This design was run with a modified .lib file in place of the original IHP SG13G2 PDK's. Gate delays, capacitances and power were changed (see the excerpt below), so these are not the results of the original IHP SG13G2. The PDK's .lef, .gds and wire RC files are unchanged.

===== config.mk =====
export PLATFORM = ihp-sg13g2
export DESIGN_NAME = load_store_unit
export DESIGN_NICKNAME = d
export VERILOG_FILES = /design/src/rtl/argon_mem_pkg.sv /design/src/rtl/lsu_mask_decode.sv /design/src/rtl/load_store_unit.sv
export SDC_FILE = /design/constraint.sdc
export NUM_CORES = 1
export LEC_CHECK = 0
export BUFFER_PORTS_ARGS = -buffer_cell sg13g2_buf_2
export CAP_MARGIN = 20
export CELL_PAD_IN_SITES_DETAIL_PLACEMENT = 1
export CELL_PAD_IN_SITES_GLOBAL_PLACEMENT = 1
export CORE_MARGIN = 20
export CORE_UTILIZATION = 42
export CTS_BUF_LIST = sg13g2_buf_8 sg13g2_buf_16
export CTS_CLUSTER_SIZE = 6
export DETAILED_ROUTE_END_ITERATION = 10
export GPL_ROUTABILITY_DRIVEN = 1
export LIB_FILES = /design/modified/sg13g2_stdcell_typ_1p20V_25C.lib
export PLACE_DENSITY = 0.86
export REMOVE_ABC_BUFFERS = 1
export SYNTH_ARGS = -nofsm -noshare
export SYNTH_HDL_FRONTEND = slang
export SYNTH_SLANG_ARGS = --single-unit

===== constraint.sdc =====
create_clock -name i_clk -period 3.2 [get_ports i_clk]
set_clock_uncertainty 0.15 [all_clocks]
set_input_delay 0.16 -clock i_clk [delete_from_list [all_inputs] [get_ports i_clk]]
set_output_delay 0.16 -clock i_clk [all_outputs]
set_load 0.05 [all_outputs]

===== src/rtl/argon_mem_pkg.sv =====
// argon_mem_pkg: shared byte-lane Memory mask encodings, funct3 op codes and LSU response causes.
package argon_mem_pkg;

    localparam logic [1:0] WRMASK_N = 2'd0;
    localparam logic [1:0] WRMASK_B = 2'd1;
    localparam logic [1:0] WRMASK_H = 2'd2;
    localparam logic [1:0] WRMASK_W = 2'd3;

    localparam logic [2:0] RDMASK_W  = 3'd0;
    localparam logic [2:0] RDMASK_HZ = 3'd1;
    localparam logic [2:0] RDMASK_BZ = 3'd2;
    localparam logic [2:0] RDMASK_HE = 3'd3;
    localparam logic [2:0] RDMASK_BE = 3'd4;
    localparam logic [2:0] RDMASK_XX = 3'd5;

    typedef enum logic [2:0] {
        LSU_OP_B  = 3'b000,
        LSU_OP_H  = 3'b001,
        LSU_OP_W  = 3'b010,
        LSU_OP_BU = 3'b100,
        LSU_OP_HU = 3'b101
    } lsu_op_e;

    typedef enum logic [1:0] {
        CAUSE_OK         = 2'd0,
        CAUSE_MISALIGNED = 2'd1,
        CAUSE_ILLEGAL    = 2'd2,
        CAUSE_MEM_ERR    = 2'd3
    } lsu_cause_e;

endpackage


===== src/rtl/lsu_mask_decode.sv =====
// lsu_mask_decode: maps {we, funct3, addr[1:0]} to Memory lane masks plus illegal/misaligned flags.
module lsu_mask_decode
    import argon_mem_pkg::*;
(
    input  logic       we,
    input  logic [2:0] op,
    input  logic [1:0] addr_lo,
    output logic [1:0] wr_mask,
    output logic [2:0] rd_mask,
    output logic       illegal,
    output logic       misaligned,
    output logic [1:0] aligned_lo
);

    always_comb begin
        wr_mask = WRMASK_N;
        rd_mask = RDMASK_XX;
        illegal = 1'b0;
        case (op)
            LSU_OP_B: begin
                wr_mask = we ? WRMASK_B : WRMASK_N;
                rd_mask = we ? RDMASK_XX : RDMASK_BE;
            end
            LSU_OP_H: begin
                wr_mask = we ? WRMASK_H : WRMASK_N;
                rd_mask = we ? RDMASK_XX : RDMASK_HE;
            end
            LSU_OP_W: begin
                wr_mask = we ? WRMASK_W : WRMASK_N;
                rd_mask = we ? RDMASK_XX : RDMASK_W;
            end
            LSU_OP_BU: begin
                illegal = we;
                rd_mask = we ? RDMASK_XX : RDMASK_BZ;
            end
            LSU_OP_HU: begin
                illegal = we;
                rd_mask = we ? RDMASK_XX : RDMASK_HZ;
            end
            default: illegal = 1'b1;
        endcase
    end

    assign misaligned = (op[1:0] == 2'b01 && addr_lo[0]) || (op == LSU_OP_W && addr_lo != 2'b00);
    assign aligned_lo = (op[1:0] == 2'b01) ? {addr_lo[1], 1'b0} :
                        (op == LSU_OP_W)   ? 2'b00 : addr_lo;

endmodule


===== src/rtl/load_store_unit.sv =====
// load_store_unit: turns one load/store request into byte-lane Memory controls and returns one response.
// Optional misalignment trap enabled by defining LSU_MISALIGN_TRAP_EN; otherwise low address bits are cleared.
module load_store_unit
    import argon_mem_pkg::*;
#(
    parameter int MEM_WORDS = 1024,
    parameter int ADDR_W    = 32,
    parameter int DATA_W    = 32
) (
    input  logic              i_clk,
    input  logic              i_reset,
    input  logic              i_req_valid,
    output logic              o_req_ready,
    input  logic              i_req_we,
    input  logic [2:0]        i_req_op,
    input  logic [ADDR_W-1:0] i_req_addr,
    input  logic [DATA_W-1:0] i_req_wdata,
    output logic              o_resp_valid,
    input  logic              i_resp_ready,
    output logic [DATA_W-1:0] o_resp_data,
    output logic [1:0]        o_resp_cause,
    output logic [ADDR_W-1:0] o_mem_address,
    output logic [DATA_W-1:0] o_mem_wr_data,
    output logic [1:0]        o_mem_wr_mask,
    output logic [2:0]        o_mem_rd_mask,
    input  logic [DATA_W-1:0] i_mem_rd_data,
    input  logic              i_mem_err_misal,
    input  logic              i_mem_err_rdmsk
);

    typedef logic [1:0] lsu_state_e;
    localparam lsu_state_e S_IDLE    = 2'd0;
    localparam lsu_state_e S_ISSUE   = 2'd1;
    localparam lsu_state_e S_CAPTURE = 2'd2;
    localparam lsu_state_e S_RESP    = 2'd3;

    localparam logic [ADDR_W:0] ADDR_LIMIT = (ADDR_W + 1)'(MEM_WORDS * 4);

    lsu_state_e        state;
    logic              we_q;
    logic [1:0]        wr_mask_q;
    logic [2:0]        rd_mask_q;
    logic [ADDR_W-1:0] addr_q;
    logic [DATA_W-1:0] wdata_q;

    logic [1:0] dec_wr_mask;
    logic [2:0] dec_rd_mask;
    logic       dec_illegal;
    logic       dec_misaligned;
    logic [1:0] dec_lo;
    logic       trap;
    logic       out_of_range;
    logic       reject;
    logic       issue;

    lsu_mask_decode u_decode (
        .we         (i_req_we),
        .op         (i_req_op),
        .addr_lo    (i_req_addr[1:0]),
        .wr_mask    (dec_wr_mask),
        .rd_mask    (dec_rd_mask),
        .illegal    (dec_illegal),
        .misaligned (dec_misaligned),
        .aligned_lo (dec_lo)
    );

`ifdef LSU_MISALIGN_TRAP_EN
    assign trap = dec_misaligned;
`else
    assign trap = 1'b0;
`endif

    assign out_of_range = {1'b0, i_req_addr} >= ADDR_LIMIT;
    assign reject       = dec_illegal | out_of_range | trap;
    assign issue        = state == S_ISSUE;
    assign o_req_ready  = state == S_IDLE;
    assign o_resp_valid = state == S_RESP;

    // Memory sees an access only during ISSUE, so each store writes exactly once.
    assign o_mem_address = issue ? addr_q : '0;
    assign o_mem_wr_data = issue ? wdata_q : '0;
    assign o_mem_wr_mask = issue ? wr_mask_q : WRMASK_N;
    assign o_mem_rd_mask = issue ? rd_mask_q : RDMASK_XX;

    always_ff @(posedge i_clk) begin
        if (i_reset) begin
            state        <= S_IDLE;
            o_resp_data  <= '0;
            o_resp_cause <= CAUSE_OK;
            we_q         <= 1'b0;
            wr_mask_q    <= WRMASK_N;
            rd_mask_q    <= RDMASK_XX;
            addr_q       <= '0;
            wdata_q      <= '0;
        end else begin
            case (state)
                S_IDLE: if (i_req_valid) begin
                    we_q         <= i_req_we;
                    wr_mask_q    <= dec_wr_mask;
                    rd_mask_q    <= dec_rd_mask;
                    addr_q       <= {i_req_addr[ADDR_W-1:2], dec_lo};
                    wdata_q      <= i_req_wdata;
                    o_resp_data  <= '0;
                    o_resp_cause <= (dec_illegal | out_of_range) ? CAUSE_ILLEGAL : CAUSE_MISALIGNED;
                    state        <= reject ? S_RESP : S_ISSUE;
                end
                S_ISSUE: state <= S_CAPTURE;
                S_CAPTURE: begin
                    o_resp_data  <= we_q ? '0 : i_mem_rd_data;
                    o_resp_cause <= (i_mem_err_misal | i_mem_err_rdmsk) ? CAUSE_MEM_ERR : CAUSE_OK;
                    state        <= S_RESP;
                end
                default: if (i_resp_ready) state <= S_IDLE;
            endcase
        end
    end

endmodule


===== ihp-sg13g2_excerpts/config.mk =====
# Excerpt of ihp-sg13g2/config.mk
# A value set with ?= is a default, which the design's own settings replace.
export DONT_USE_CELLS += \
sg13g2_lgcp_1 \
sg13g2_sighold \
sg13g2_slgcp_1 \
sg13g2_dfrbp_2
export MIN_ROUTING_LAYER    ?= Metal2
export MAX_ROUTING_LAYER    ?= Metal5

===== ihp-sg13g2_excerpts/tech.lef =====
# Excerpt of ihp-sg13g2/lef/sg13g2_tech.lef
LAYER Metal2
  TYPE ROUTING ;
  DIRECTION VERTICAL ;
  PITCH 0.48 ;
  WIDTH 0.20 ;
END Metal2
LAYER Metal3
  TYPE ROUTING ;
  DIRECTION HORIZONTAL ;
  PITCH 0.42 ;
  WIDTH 0.20 ;
END Metal3
LAYER Metal4
  TYPE ROUTING ;
  DIRECTION VERTICAL ;
  PITCH 0.48 ;
  WIDTH 0.20 ;
END Metal4
LAYER Metal5
  TYPE ROUTING ;
  DIRECTION HORIZONTAL ;
  PITCH 0.42 ;
  WIDTH 0.20 ;
END Metal5
# Excerpt of ihp-sg13g2/lef/sg13g2_stdcell.lef
SITE CoreSite
  CLASS CORE ;
  SIZE 0.48 BY 3.78 ;
END CoreSite

===== ihp-sg13g2_excerpts/setRC.tcl =====
# Excerpt of ihp-sg13g2/setRC.tcl
# kohm/um and pF/um, for estimates until the routed wires are extracted.
set_layer_rc -layer Metal2 -resistance 2.53519E-03 -capacitance 1.69121E-04
set_layer_rc -layer Metal3 -resistance 1.54329E-03 -capacitance 1.82832E-04
set_layer_rc -layer Metal4 -resistance 6.31424E-04 -capacitance 1.66454E-04
set_layer_rc -layer Metal5 -resistance 6.84051E-04 -capacitance 8.57431E-05
set_wire_rc -signal -resistance 2.07259E-03 -capacitance 1.73072E-04
set_wire_rc -clock -resistance 2.48603E-03 -capacitance 1.44812E-04

===== ihp-sg13g2_excerpts/modified/cells.lib =====
/* modified .lib (not the original values) */
/* Excerpt of the modified library that the flow read. It holds, for a selection of cell families,
   the type with the most instances after synthesis. Some cells of the worst setup path after
   synthesis are included. Delay tables are given for some arcs of that path, cut to the rows and
   columns near its slews and loads. The other tables are samples, cut to their first index points.
   Everything else is left out. */
/* /design/modified/sg13g2_stdcell_typ_1p20V_25C.lib (modified) */
library (sg13g2_stdcell_typ_1p20V_25C) {
  delay_model : table_lookup;
  capacitive_load_unit (1,pf);
  leakage_power_unit : "1pW";
  time_unit : "1ns";
  voltage_unit : "1V";
  input_threshold_pct_fall : 50;
  input_threshold_pct_rise : 50;
  nom_voltage : 1.2;
  output_threshold_pct_fall : 50;
  output_threshold_pct_rise : 50;
  slew_lower_threshold_pct_fall : 20;
  slew_lower_threshold_pct_rise : 20;
  slew_upper_threshold_pct_fall : 80;
  slew_upper_threshold_pct_rise : 80;
  power_lut_template (POWER_7x7ds1) {
    variable_1 : input_transition_time;
    variable_2 : total_output_net_capacitance;
  }
  lu_table_template (TIMING_DELAY_7x7ds1) {
    variable_1 : input_net_transition;
    variable_2 : total_output_net_capacitance;
  }
  power_lut_template (passive_POWER_7x1ds1) {
    variable_1 : input_transition_time;
  }
  cell (sg13g2_a21oi_1) {
    area : 9.072;
    cell_leakage_power : 152.254;
    pin (Y) {
      direction : "output";
      function : "!((A1*A2)+B1)";
    }
    pin (A1) {
      direction : "input";
      capacitance : 0.0030742;
    }
    pin (A2) {
      direction : "input";
      capacitance : 0.00311048;
    }
    pin (B1) {
      direction : "input";
      capacitance : 0.00293586;
    }
  }
  cell (sg13g2_a21oi_2) {
    area : 14.5152;
    pin (Y) {
      direction : "output";
      function : "!((A1*A2)+B1)";
      timing () {
        related_pin : "A1";
        timing_sense : negative_unate;
        timing_type : combinational;
        cell_rise (TIMING_DELAY_7x7ds1) {
          index_1 ("0.0186, 0.0966");
          index_2 ("0.001, 0.0468");
          values ( \
            "0.035432, 0.148172", \
            "0.0558573, 0.175041" \
          );
        }
      }
    }
    pin (A1) {
      direction : "input";
      capacitance : 0.0059293;
    }
    pin (A2) {
      direction : "input";
      capacitance : 0.00620189;
    }
    pin (B1) {
      direction : "input";
      capacitance : 0.00575291;
    }
  }
  cell (sg13g2_and2_1) {
    area : 9.072;
    cell_leakage_power : 134.858;
    pin (X) {
      direction : "output";
      function : "(A*B)";
      internal_power () {
        related_pin : "B";
        rise_power (POWER_7x7ds1) {
          index_1 ("0.0186, 0.0966, 0.174");
          index_2 ("0.001, 0.0234");
          values ( \
            "0.00524454, 0.00551466", \
            "0.00507908, 0.00532089", \
            "0.00504894, 0.0052505" \
          );
        }
      }
    }
    pin (A) {
      direction : "input";
      capacitance : 0.00236458;
    }
    pin (B) {
      direction : "input";
      capacitance : 0.00235859;
    }
  }
  cell (sg13g2_and2_2) {
    area : 10.8864;
    pin (X) {
      direction : "output";
      function : "(A*B)";
      timing () {
        related_pin : "B";
        timing_sense : positive_unate;
        timing_type : combinational;
        cell_rise (TIMING_DELAY_7x7ds1) {
          index_1 ("0.3294, 0.6408, 1.263");
          index_2 ("0.001, 0.0468");
          values ( \
            "0.154383, 0.225773", \
            "0.200184, 0.277997", \
            "0.261744, 0.351972" \
          );
        }
      }
    }
    pin (A) {
      direction : "input";
      capacitance : 0.00236094;
    }
    pin (B) {
      direction : "input";
      capacitance : 0.00237449;
    }
  }
  cell (sg13g2_buf_16) {
    area : 45.36;
    pin (X) {
      direction : "output";
      function : "A";
      timing () {
        related_pin : "A";
        timing_sense : positive_unate;
        timing_type : combinational;
        cell_rise (TIMING_DELAY_7x7ds1) {
          index_1 ("0.0186, 0.0966, 0.174");
          index_2 ("0.001, 0.3744");
          values ( \
            "0.0733202, 0.170224", \
            "0.122629, 0.221097", \
            "0.154614, 0.255722" \
          );
        }
      }
    }
    pin (A) {
      direction : "input";
      capacitance : 0.0228469;
    }
  }
  cell (sg13g2_buf_2) {
    area : 9.072;
    cell_leakage_power : 275.948;
    pin (X) {
      direction : "output";
      function : "A";
    }
    pin (A) {
      direction : "input";
      capacitance : 0.00350981;
    }
  }
  cell (sg13g2_dfrbpq_1) {
    area : 48.9888;
    cell_leakage_power : 418.623;
    pin (Q) {
      direction : "output";
      function : "IQ";
      timing () {
        related_pin : "CLK";
        timing_sense : non_unate;
        timing_type : rising_edge;
        cell_fall (TIMING_DELAY_7x7ds1) {
          index_1 ("0.0186, 0.0966");
          index_2 ("0.0234, 0.039, 0.0648");
          values ( \
            "0.255124, 0.297352, 0.367048", \
            "0.301161, 0.343556, 0.413215" \
          );
        }
      }
    }
    pin (CLK) {
      direction : "input";
      capacitance : 0.00368367;
      internal_power () {
        rise_power (passive_POWER_7x1ds1) {
          index_1 ("0.0186, 0.0966");
          values ( \
            "0.00629668, 0.00607648" \
          );
        }
      }
    }
    pin (D) {
      direction : "input";
      capacitance : 0.00188809;
    }
    pin (RESET_B) {
      direction : "input";
      capacitance : 0.00676526;
    }
    ff (IQ,IQN) {
      clear : "RESET_B'";
      clocked_on : "CLK";
      next_state : "D";
    }
  }
  cell (sg13g2_inv_1) {
    area : 5.4432;
    cell_leakage_power : 109.626;
    pin (Y) {
      direction : "output";
      function : "!(A)";
      timing () {
        related_pin : "A";
        timing_sense : negative_unate;
        timing_type : combinational;
        cell_rise (TIMING_DELAY_7x7ds1) {
          index_1 ("0.0186, 0.0966");
          index_2 ("0.001, 0.0234");
          values ( \
            "0.0228268, 0.0942356", \
            "0.0442151, 0.141391" \
          );
        }
      }
    }
    pin (A) {
      direction : "input";
      capacitance : 0.00312552;
    }
  }
  cell (sg13g2_mux2_1) {
    area : 18.144;
    cell_leakage_power : 300.534;
    pin (X) {
      direction : "output";
      function : "(!S*A0)+(S*A1)";
      timing () {
        related_pin : "A0";
        timing_sense : positive_unate;
        timing_type : combinational;
        cell_rise (TIMING_DELAY_7x7ds1) {
          index_1 ("0.0186, 0.0966");
          index_2 ("0.001, 0.0234");
          values ( \
            "0.0863164, 0.163473", \
            "0.125117, 0.202637" \
          );
        }
      }
    }
    pin (A0) {
      direction : "input";
      capacitance : 0.00255811;
    }
    pin (A1) {
      direction : "input";
      capacitance : 0.00265384;
    }
    pin (S) {
      direction : "input";
      capacitance : 0.00464629;
    }
  }
  cell (sg13g2_nand2_1) {
    area : 7.2576;
    cell_leakage_power : 135.68;
    pin (Y) {
      direction : "output";
      function : "!(A*B)";
      internal_power () {
        related_pin : "B";
        rise_power (POWER_7x7ds1) {
          index_1 ("0.0186, 0.0966, 0.174");
          index_2 ("0.001, 0.0234, 0.039");
          values ( \
            "0.00164961, 0.00177438, 0.00175351", \
            "0.0015206, 0.00165926, 0.00166365", \
            "0.00161898, 0.00160711, 0.00163849" \
          );
        }
      }
    }
    pin (A) {
      direction : "input";
      capacitance : 0.00308795;
    }
    pin (B) {
      direction : "input";
      capacitance : 0.00318659;
    }
  }
  cell (sg13g2_nand2_2) {
    area : 10.8864;
    pin (Y) {
      direction : "output";
      function : "!(A*B)";
      timing () {
        related_pin : "B";
        timing_sense : negative_unate;
        timing_type : combinational;
        cell_fall (TIMING_DELAY_7x7ds1) {
          index_1 ("0.0186, 0.0966");
          index_2 ("0.001, 0.0468");
          values ( \
            "0.0275026, 0.109212", \
            "0.0470315, 0.139525" \
          );
        }
      }
    }
    pin (A) {
      direction : "input";
      capacitance : 0.00598303;
    }
    pin (B) {
      direction : "input";
      capacitance : 0.00611305;
    }
  }
  cell (sg13g2_nor2_1) {
    area : 7.2576;
    cell_leakage_power : 92.0451;
    pin (Y) {
      direction : "output";
      function : "!(A+B)";
    }
    pin (A) {
      direction : "input";
      capacitance : 0.00328393;
    }
    pin (B) {
      direction : "input";
      capacitance : 0.00315258;
    }
  }
  cell (sg13g2_nor2_2) {
    area : 10.8864;
    pin (Y) {
      direction : "output";
      function : "!(A+B)";
      timing () {
        related_pin : "A";
        timing_sense : negative_unate;
        timing_type : combinational;
        cell_rise (TIMING_DELAY_7x7ds1) {
          index_1 ("0.0186, 0.0966, 0.174");
          index_2 ("0.0648, 0.108, 0.18");
          values ( \
            "0.269227, 0.417767, 0.665365", \
            "0.307204, 0.456207, 0.703871", \
            "0.340547, 0.489937, 0.737873" \
          );
        }
      }
    }
    pin (A) {
      direction : "input";
      capacitance : 0.00626759;
    }
    pin (B) {
      direction : "input";
      capacitance : 0.00605267;
    }
  }
  cell (sg13g2_o21ai_1) {
    area : 9.072;
    cell_leakage_power : 207.69;
    pin (Y) {
      direction : "output";
      function : "!((A1+A2)*B1)";
      timing () {
        related_pin : "A1";
        timing_sense : negative_unate;
        timing_type : combinational;
        cell_rise (TIMING_DELAY_7x7ds1) {
          index_1 ("0.0186, 0.0966, 0.174");
          index_2 ("0.001, 0.0234");
          values ( \
            "0.0681783, 0.2281", \
            "0.0972553, 0.261153", \
            "0.116162, 0.28944" \
          );
        }
      }
    }
    pin (A1) {
      direction : "input";
      capacitance : 0.00404586;
    }
    pin (A2) {
      direction : "input";
      capacitance : 0.00400872;
    }
    pin (B1) {
      direction : "input";
      capacitance : 0.00385156;
    }
  }
  cell (sg13g2_or4_1) {
    area : 14.5152;
    cell_leakage_power : 146.449;
    pin (X) {
      direction : "output";
      function : "(A+B+C+D)";
      timing () {
        related_pin : "A";
        timing_sense : positive_unate;
        timing_type : combinational;
        cell_rise (TIMING_DELAY_7x7ds1) {
          index_1 ("0.0186, 0.0966");
          index_2 ("0.001, 0.0234");
          values ( \
            "0.0668745, 0.135819", \
            "0.109524, 0.178317" \
          );
        }
      }
    }
    pin (A) {
      direction : "input";
      capacitance : 0.00256197;
    }
    pin (B) {
      direction : "input";
      capacitance : 0.00247218;
    }
    pin (C) {
      direction : "input";
      capacitance : 0.00243975;
    }
    pin (D) {
      direction : "input";
      capacitance : 0.00235847;
    }
  }
  cell (sg13g2_tiehi) {
    area : 7.2576;
    cell_leakage_power : 85.9378;
    pin (L_HI) {
      direction : "output";
      function : "1";
    }
  }
  cell (sg13g2_xnor2_1) {
    area : 14.5152;
    cell_leakage_power : 284.36;
    pin (Y) {
      direction : "output";
      function : "!(A^B)";
      timing () {
        related_pin : "A";
        timing_sense : non_unate;
        timing_type : combinational;
        cell_rise (TIMING_DELAY_7x7ds1) {
          index_1 ("0.0186, 0.0966");
          index_2 ("0.001, 0.0234");
          values ( \
            "0.0658193, 0.225562", \
            "0.0991447, 0.264485" \
          );
        }
      }
    }
    pin (A) {
      direction : "input";
      capacitance : 0.0075332;
    }
    pin (B) {
      direction : "input";
      capacitance : 0.00681834;
    }
  }
}

# results with the modified .lib
* The excerpt's cells in the synthesized netlist *
cells by type
  library cell      number  total area (µm²)
  nand2_1           116     841.9
  dfrbpq_1          106     5,192.8
  and2_1            68      616.9
  a21oi_1           51      462.7
  nor2_1            38      275.8
  nand2_2           21      228.6
  a21oi_2           20      290.3
  buf_2             20      181.4
  o21ai_1           6       54.4
  buf_16            4       181.4
  inv_1             3       16.3
  nor2_2            2       21.8
  mux2_1            1       18.1
  or4_1             1       14.5
  xnor2_1           1       14.5
  and2_2            1       10.9
  tiehi             1       7.3
  other types (16)  76      889.7
  total             536     9,319.4

* Cell delays on the worst setup path before layout *
Ideal clock, no wire load.

start of the path
  kind = register to register
  clock arrival at the launching flip-flop = 0.0000 ns

arcs
  library cell  arc     transitions  input transition (ns)  load capacitance (pF)  arc delay (ns)
  dfrbpq_1      CLK->Q  rise->fall   0.0000                 0.0246                 0.2473
  nor2_2        A->Y    fall->rise   0.1002                 0.0686                 0.3218
  and2_2        B->X    rise->rise   0.3522                 0.0232                 0.1926
  buf_16        A->X    rise->rise   0.0608                 0.0699                 0.1180
  buf_16        A->X    rise->rise   0.0432                 0.0739                 0.1079
  buf_16        A->X    rise->rise   0.0435                 0.0637                 0.1054
  nand2_2       B->Y    rise->fall   0.0403                 0.0060                 0.0421
  a21oi_2       A1->Y   fall->rise   0.0264                 0.0019                 0.0396

end of the path
  arrival time = 1.1748 ns
  data required time = 2.8954 ns
  path slack = 1.7206 ns

# results with the modified .lib
==> impl_metrics.env <==
export IMPL_syn_area_mm2=0.009321
export IMPL_die_h_um=189.0
export IMPL_gp_congestion=0.6103
export IMPL_seq_power_share=0.427
export IMPL_power_switching_uw=817.2
export IMPL_cts_tree="done"
export IMPL_port_buffers=210
export IMPL_placed_area_mm2=0.01180
export IMPL_crit_type="reg -> out"
export IMPL_finalHoldViolCount=0
export IMPL_nets=1105
export IMPL_clk_latency_ns=0.46
export IMPL_yosys_warnings=1
export IMPL_cts_sinks=106
export IMPL_die_area_mm2=0.03571
export IMPL_place_ws_ns=1.129
export IMPL_r2r_start="state[1]"
export IMPL_power_share_switching=0.3164
export IMPL_wl_per_cell_um=33.33
export IMPL_wirelength_um=33430
export IMPL_finish_utilization=0.6733
export IMPL_ys_seq_area_frac=0.5572
export IMPL_antenna_found_initial=0
export IMPL_fin_crit_sh=0.8381
export IMPL_core_area_mm2=0.02137
export IMPL_final_common_cell="buf_2"
export IMPL_root_buffer="buf_8"
export IMPL_leakagePower_uw=0.6222
export IMPL_ys_ff_latch=106
export IMPL_p_comb_frac=0.165
export IMPL_violations="fanout limit"
export IMPL_layout_common_cells="212 x buf_2, 116 x nand2_1, 111 x dlygate4sd3_1"
export IMPL_path_max_fanout=8
export IMPL_relSlewSlack=0.8245
export IMPL_dr_pass1_iters=5
export IMPL_num_vias=5602
export IMPL_finalSetupViolations=0
export IMPL_setup_tns_final_ns=0
export IMPL_min_delay_start="i_reset"
export IMPL_hpwl_um=20560
export IMPL_rsz0062_at_grt="false"
export IMPL_taps=0
export IMPL_critPathLaunch="state[0]"
export IMPL_initial_utilization=0.4361
export IMPL_ys_types=33
export IMPL_finalCriticalPeriod_ns=2.682
export IMPL_avgSynthCellArea_um2=17.39
export IMPL_path_clk_slew_ns=0.05
export IMPL_rows=38
export IMPL_worst_pin_slew_ns=0.4402
export IMPL_fanout_violations=1
export IMPL_syn_inst=536
export IMPL_chipWidth_um=189.0
export IMPL_crit_path_end_kind="output pin"
export IMPL_timing_final_ws_setup_ns=0.5180
export IMPL_p_clk_frac=0.409
export IMPL_grt_start_max_net_pins=17
export IMPL_drt_initial_drc_count=468
export IMPL_final_antenna_net_count=0
export IMPL_cts_inserted_buffers=17
export IMPL_nFillCells=1371
export IMPL_final_max_slew_violation_count=0
export IMPL_maxCapViolations=0
export IMPL_grt_pass1_vias=5970
export IMPL_start_kind="flip-flop"
export IMPL_worst_endpoint_required_ns=2.89
export IMPL_clock_path_buffers=2
export IMPL_area_growth_pct=54.39
export IMPL_status="complete, but fails checks"
export IMPL_grt_pass1_wl_um=48590
export IMPL_p_per_area_mw_per_mm2=179.5
export IMPL_fin_area_mm2=0.01439
export IMPL_vias_per_cell=5.585
export IMPL_antenna_cells=0
export IMPL_remaining_drc_errors=0
export IMPL_cp_data_arrival_time_ns=2.37
export IMPL_power_internal_uw=1765
export IMPL_track_usage=0.1233
export IMPL_holdCritPathClass="in -> reg"
export IMPL_grt_overflow=0
export IMPL_fmax_mhz=372.9
export IMPL_ios=211
export IMPL_htreeDepth=4
export IMPL_drive_above_1_share=0.2732
export IMPL_ir_drop_mv=4.837
## cell type report
| class | count | area [um^2] | area share |
|---|---|---|---|
| Sequential cell | 106 | 5193 | 0.3609 |
| Timing Repair Buffer | 382 | 4164 | 0.2894 |
| Multi-Input combinational cell | 383 | 3466 | 0.2408 |
| Tie cell | 106 | 769.3 | 0.05346 |
| Clock buffer | 17 | 749.3 | 0.05207 |
| Clock inverter | 6 | 32.66 | 0.002270 |
| Inverter | 3 | 16.33 | 0.001135 |
## worst paths after layout
check | cells past startpoint | slack, ns | to
setup / recovery | 7 | 0.52 | o_mem_wr_data[29]
hold reg to reg | 2 | 0.19 | wdata_q[8]
setup reg to reg | 7 | 0.97 | wr_mask_q[0]
hold / removal | 3 | 0.07 | addr_q[11]
## critical path: stages, from the launching register on
cell      delay [ns]
dfrbpq_1        0.31
inv_1           0.10
nor2_1          0.34
buf_1           0.31
buf_1           0.28
buf_1           0.26
and2_1          0.12
buf_2           0.19
## power by group through the flow
stage,sequential [uW],clock (uW),combinational [uW]
floorplan,1140,0,148
global placement,1110,0,316
detailed placement,1110,0,328
CTS,1100,1040,395
global route,1110,1110,456
finish,1100,1060,426
## synth_stat cells
cell type,instances,share of area
nand3b_1,1,0.0014
tiehi,1,0.00078
nor2_1,38,0.030
buf_8,8,0.020
dfrbpq_1,106,0.56
nor2_2,2,0.0023
o21ai_1,6,0.0058
nor4_1,5,0.0058
nor3_2,1,0.0018
and2_2,1,0.0012
buf_1,10,0.0078
buf_16,4,0.019
nand4_1,3,0.0035
nor3_1,1,0.00097
xor2_1,1,0.0016
inv_1,3,0.0018
or2_1,1,0.00097
nor2b_1,1,0.00097
xnor2_1,1,0.0016
a22oi_1,32,0.037
buf_2,20,0.019
a221oi_1,1,0.0016
buf_4,1,0.0016
or4_1,1,0.0016
nand2_2,21,0.025
a21oi_1,51,0.050
nand2b_1,4,0.0039
nand2_1,116,0.090
or3_1,1,0.0014
mux2_1,1,0.0019
nand3_1,5,0.0049
and2_1,68,0.066
a21oi_2,20,0.031
## per-layer routing
metal | track usage | wire length [um] | vias to the layer above | part of all wire
Metal2 | 0.3322 | 18660 | 2747 | 0.56
Metal3 | 0.1724 | 13410 | 179 | 0.40
Metal1 | - | - | 2676 | -
Metal5 | 0 | 0 | - | 0
Metal4 | 0.008329 | 1365 | 0 | 0.041
## logic make-up (layout without fill, tap and decap cells)
group / Yosys count / in the layout / synth area share
AOI/OAI and AO/OA: 110 / 110 / 0.1254
and+or+nand+nor: 270 / 270 / 0.2412
muxes: 1 / 1 / 0.001947
xor gates and xnor gates: 2 / 2 / 0.003115
buffers and inverters: 46 / 408 / 0.07028
other: 1 / 106 / 0.0007788
DFF: 106 / 106 / 0.5572
## state kept, by name, summed over array words and instances, names as in the netlist
| register | count |
|---|---|
| addr_q | 32 |
| o_resp_data | 32 |
| wdata_q | 32 |
| wr_mask_q | 2 |
| rd_mask_q | 3 |
| o_resp_cause | 2 |
| we_q | 1 |
| state | 2 |
## repair_timing
action,in CTS,in global routing
hold buffers,111,0
setup buffers,0,0
hold endpoints to repair,106,0
gates resized for setup,0,0
## per-stage QoR
stage / hold WS (ns) / power, uW / cells
2_1_floorplan: 0.06501 / 1288 / 598
3_3_place_gp: 0.1633 / 1426 / 869
3_5_place_dp: 0.1727 / 1440 / 869
4_1_cts: 0.06518 / 2537 / 1003
5_1_grt: 0.05972 / 2676 / 1003
6_report: 0.07246 / 2583 / 1003
No activity file was read; power rests on OpenSTA's default activity.
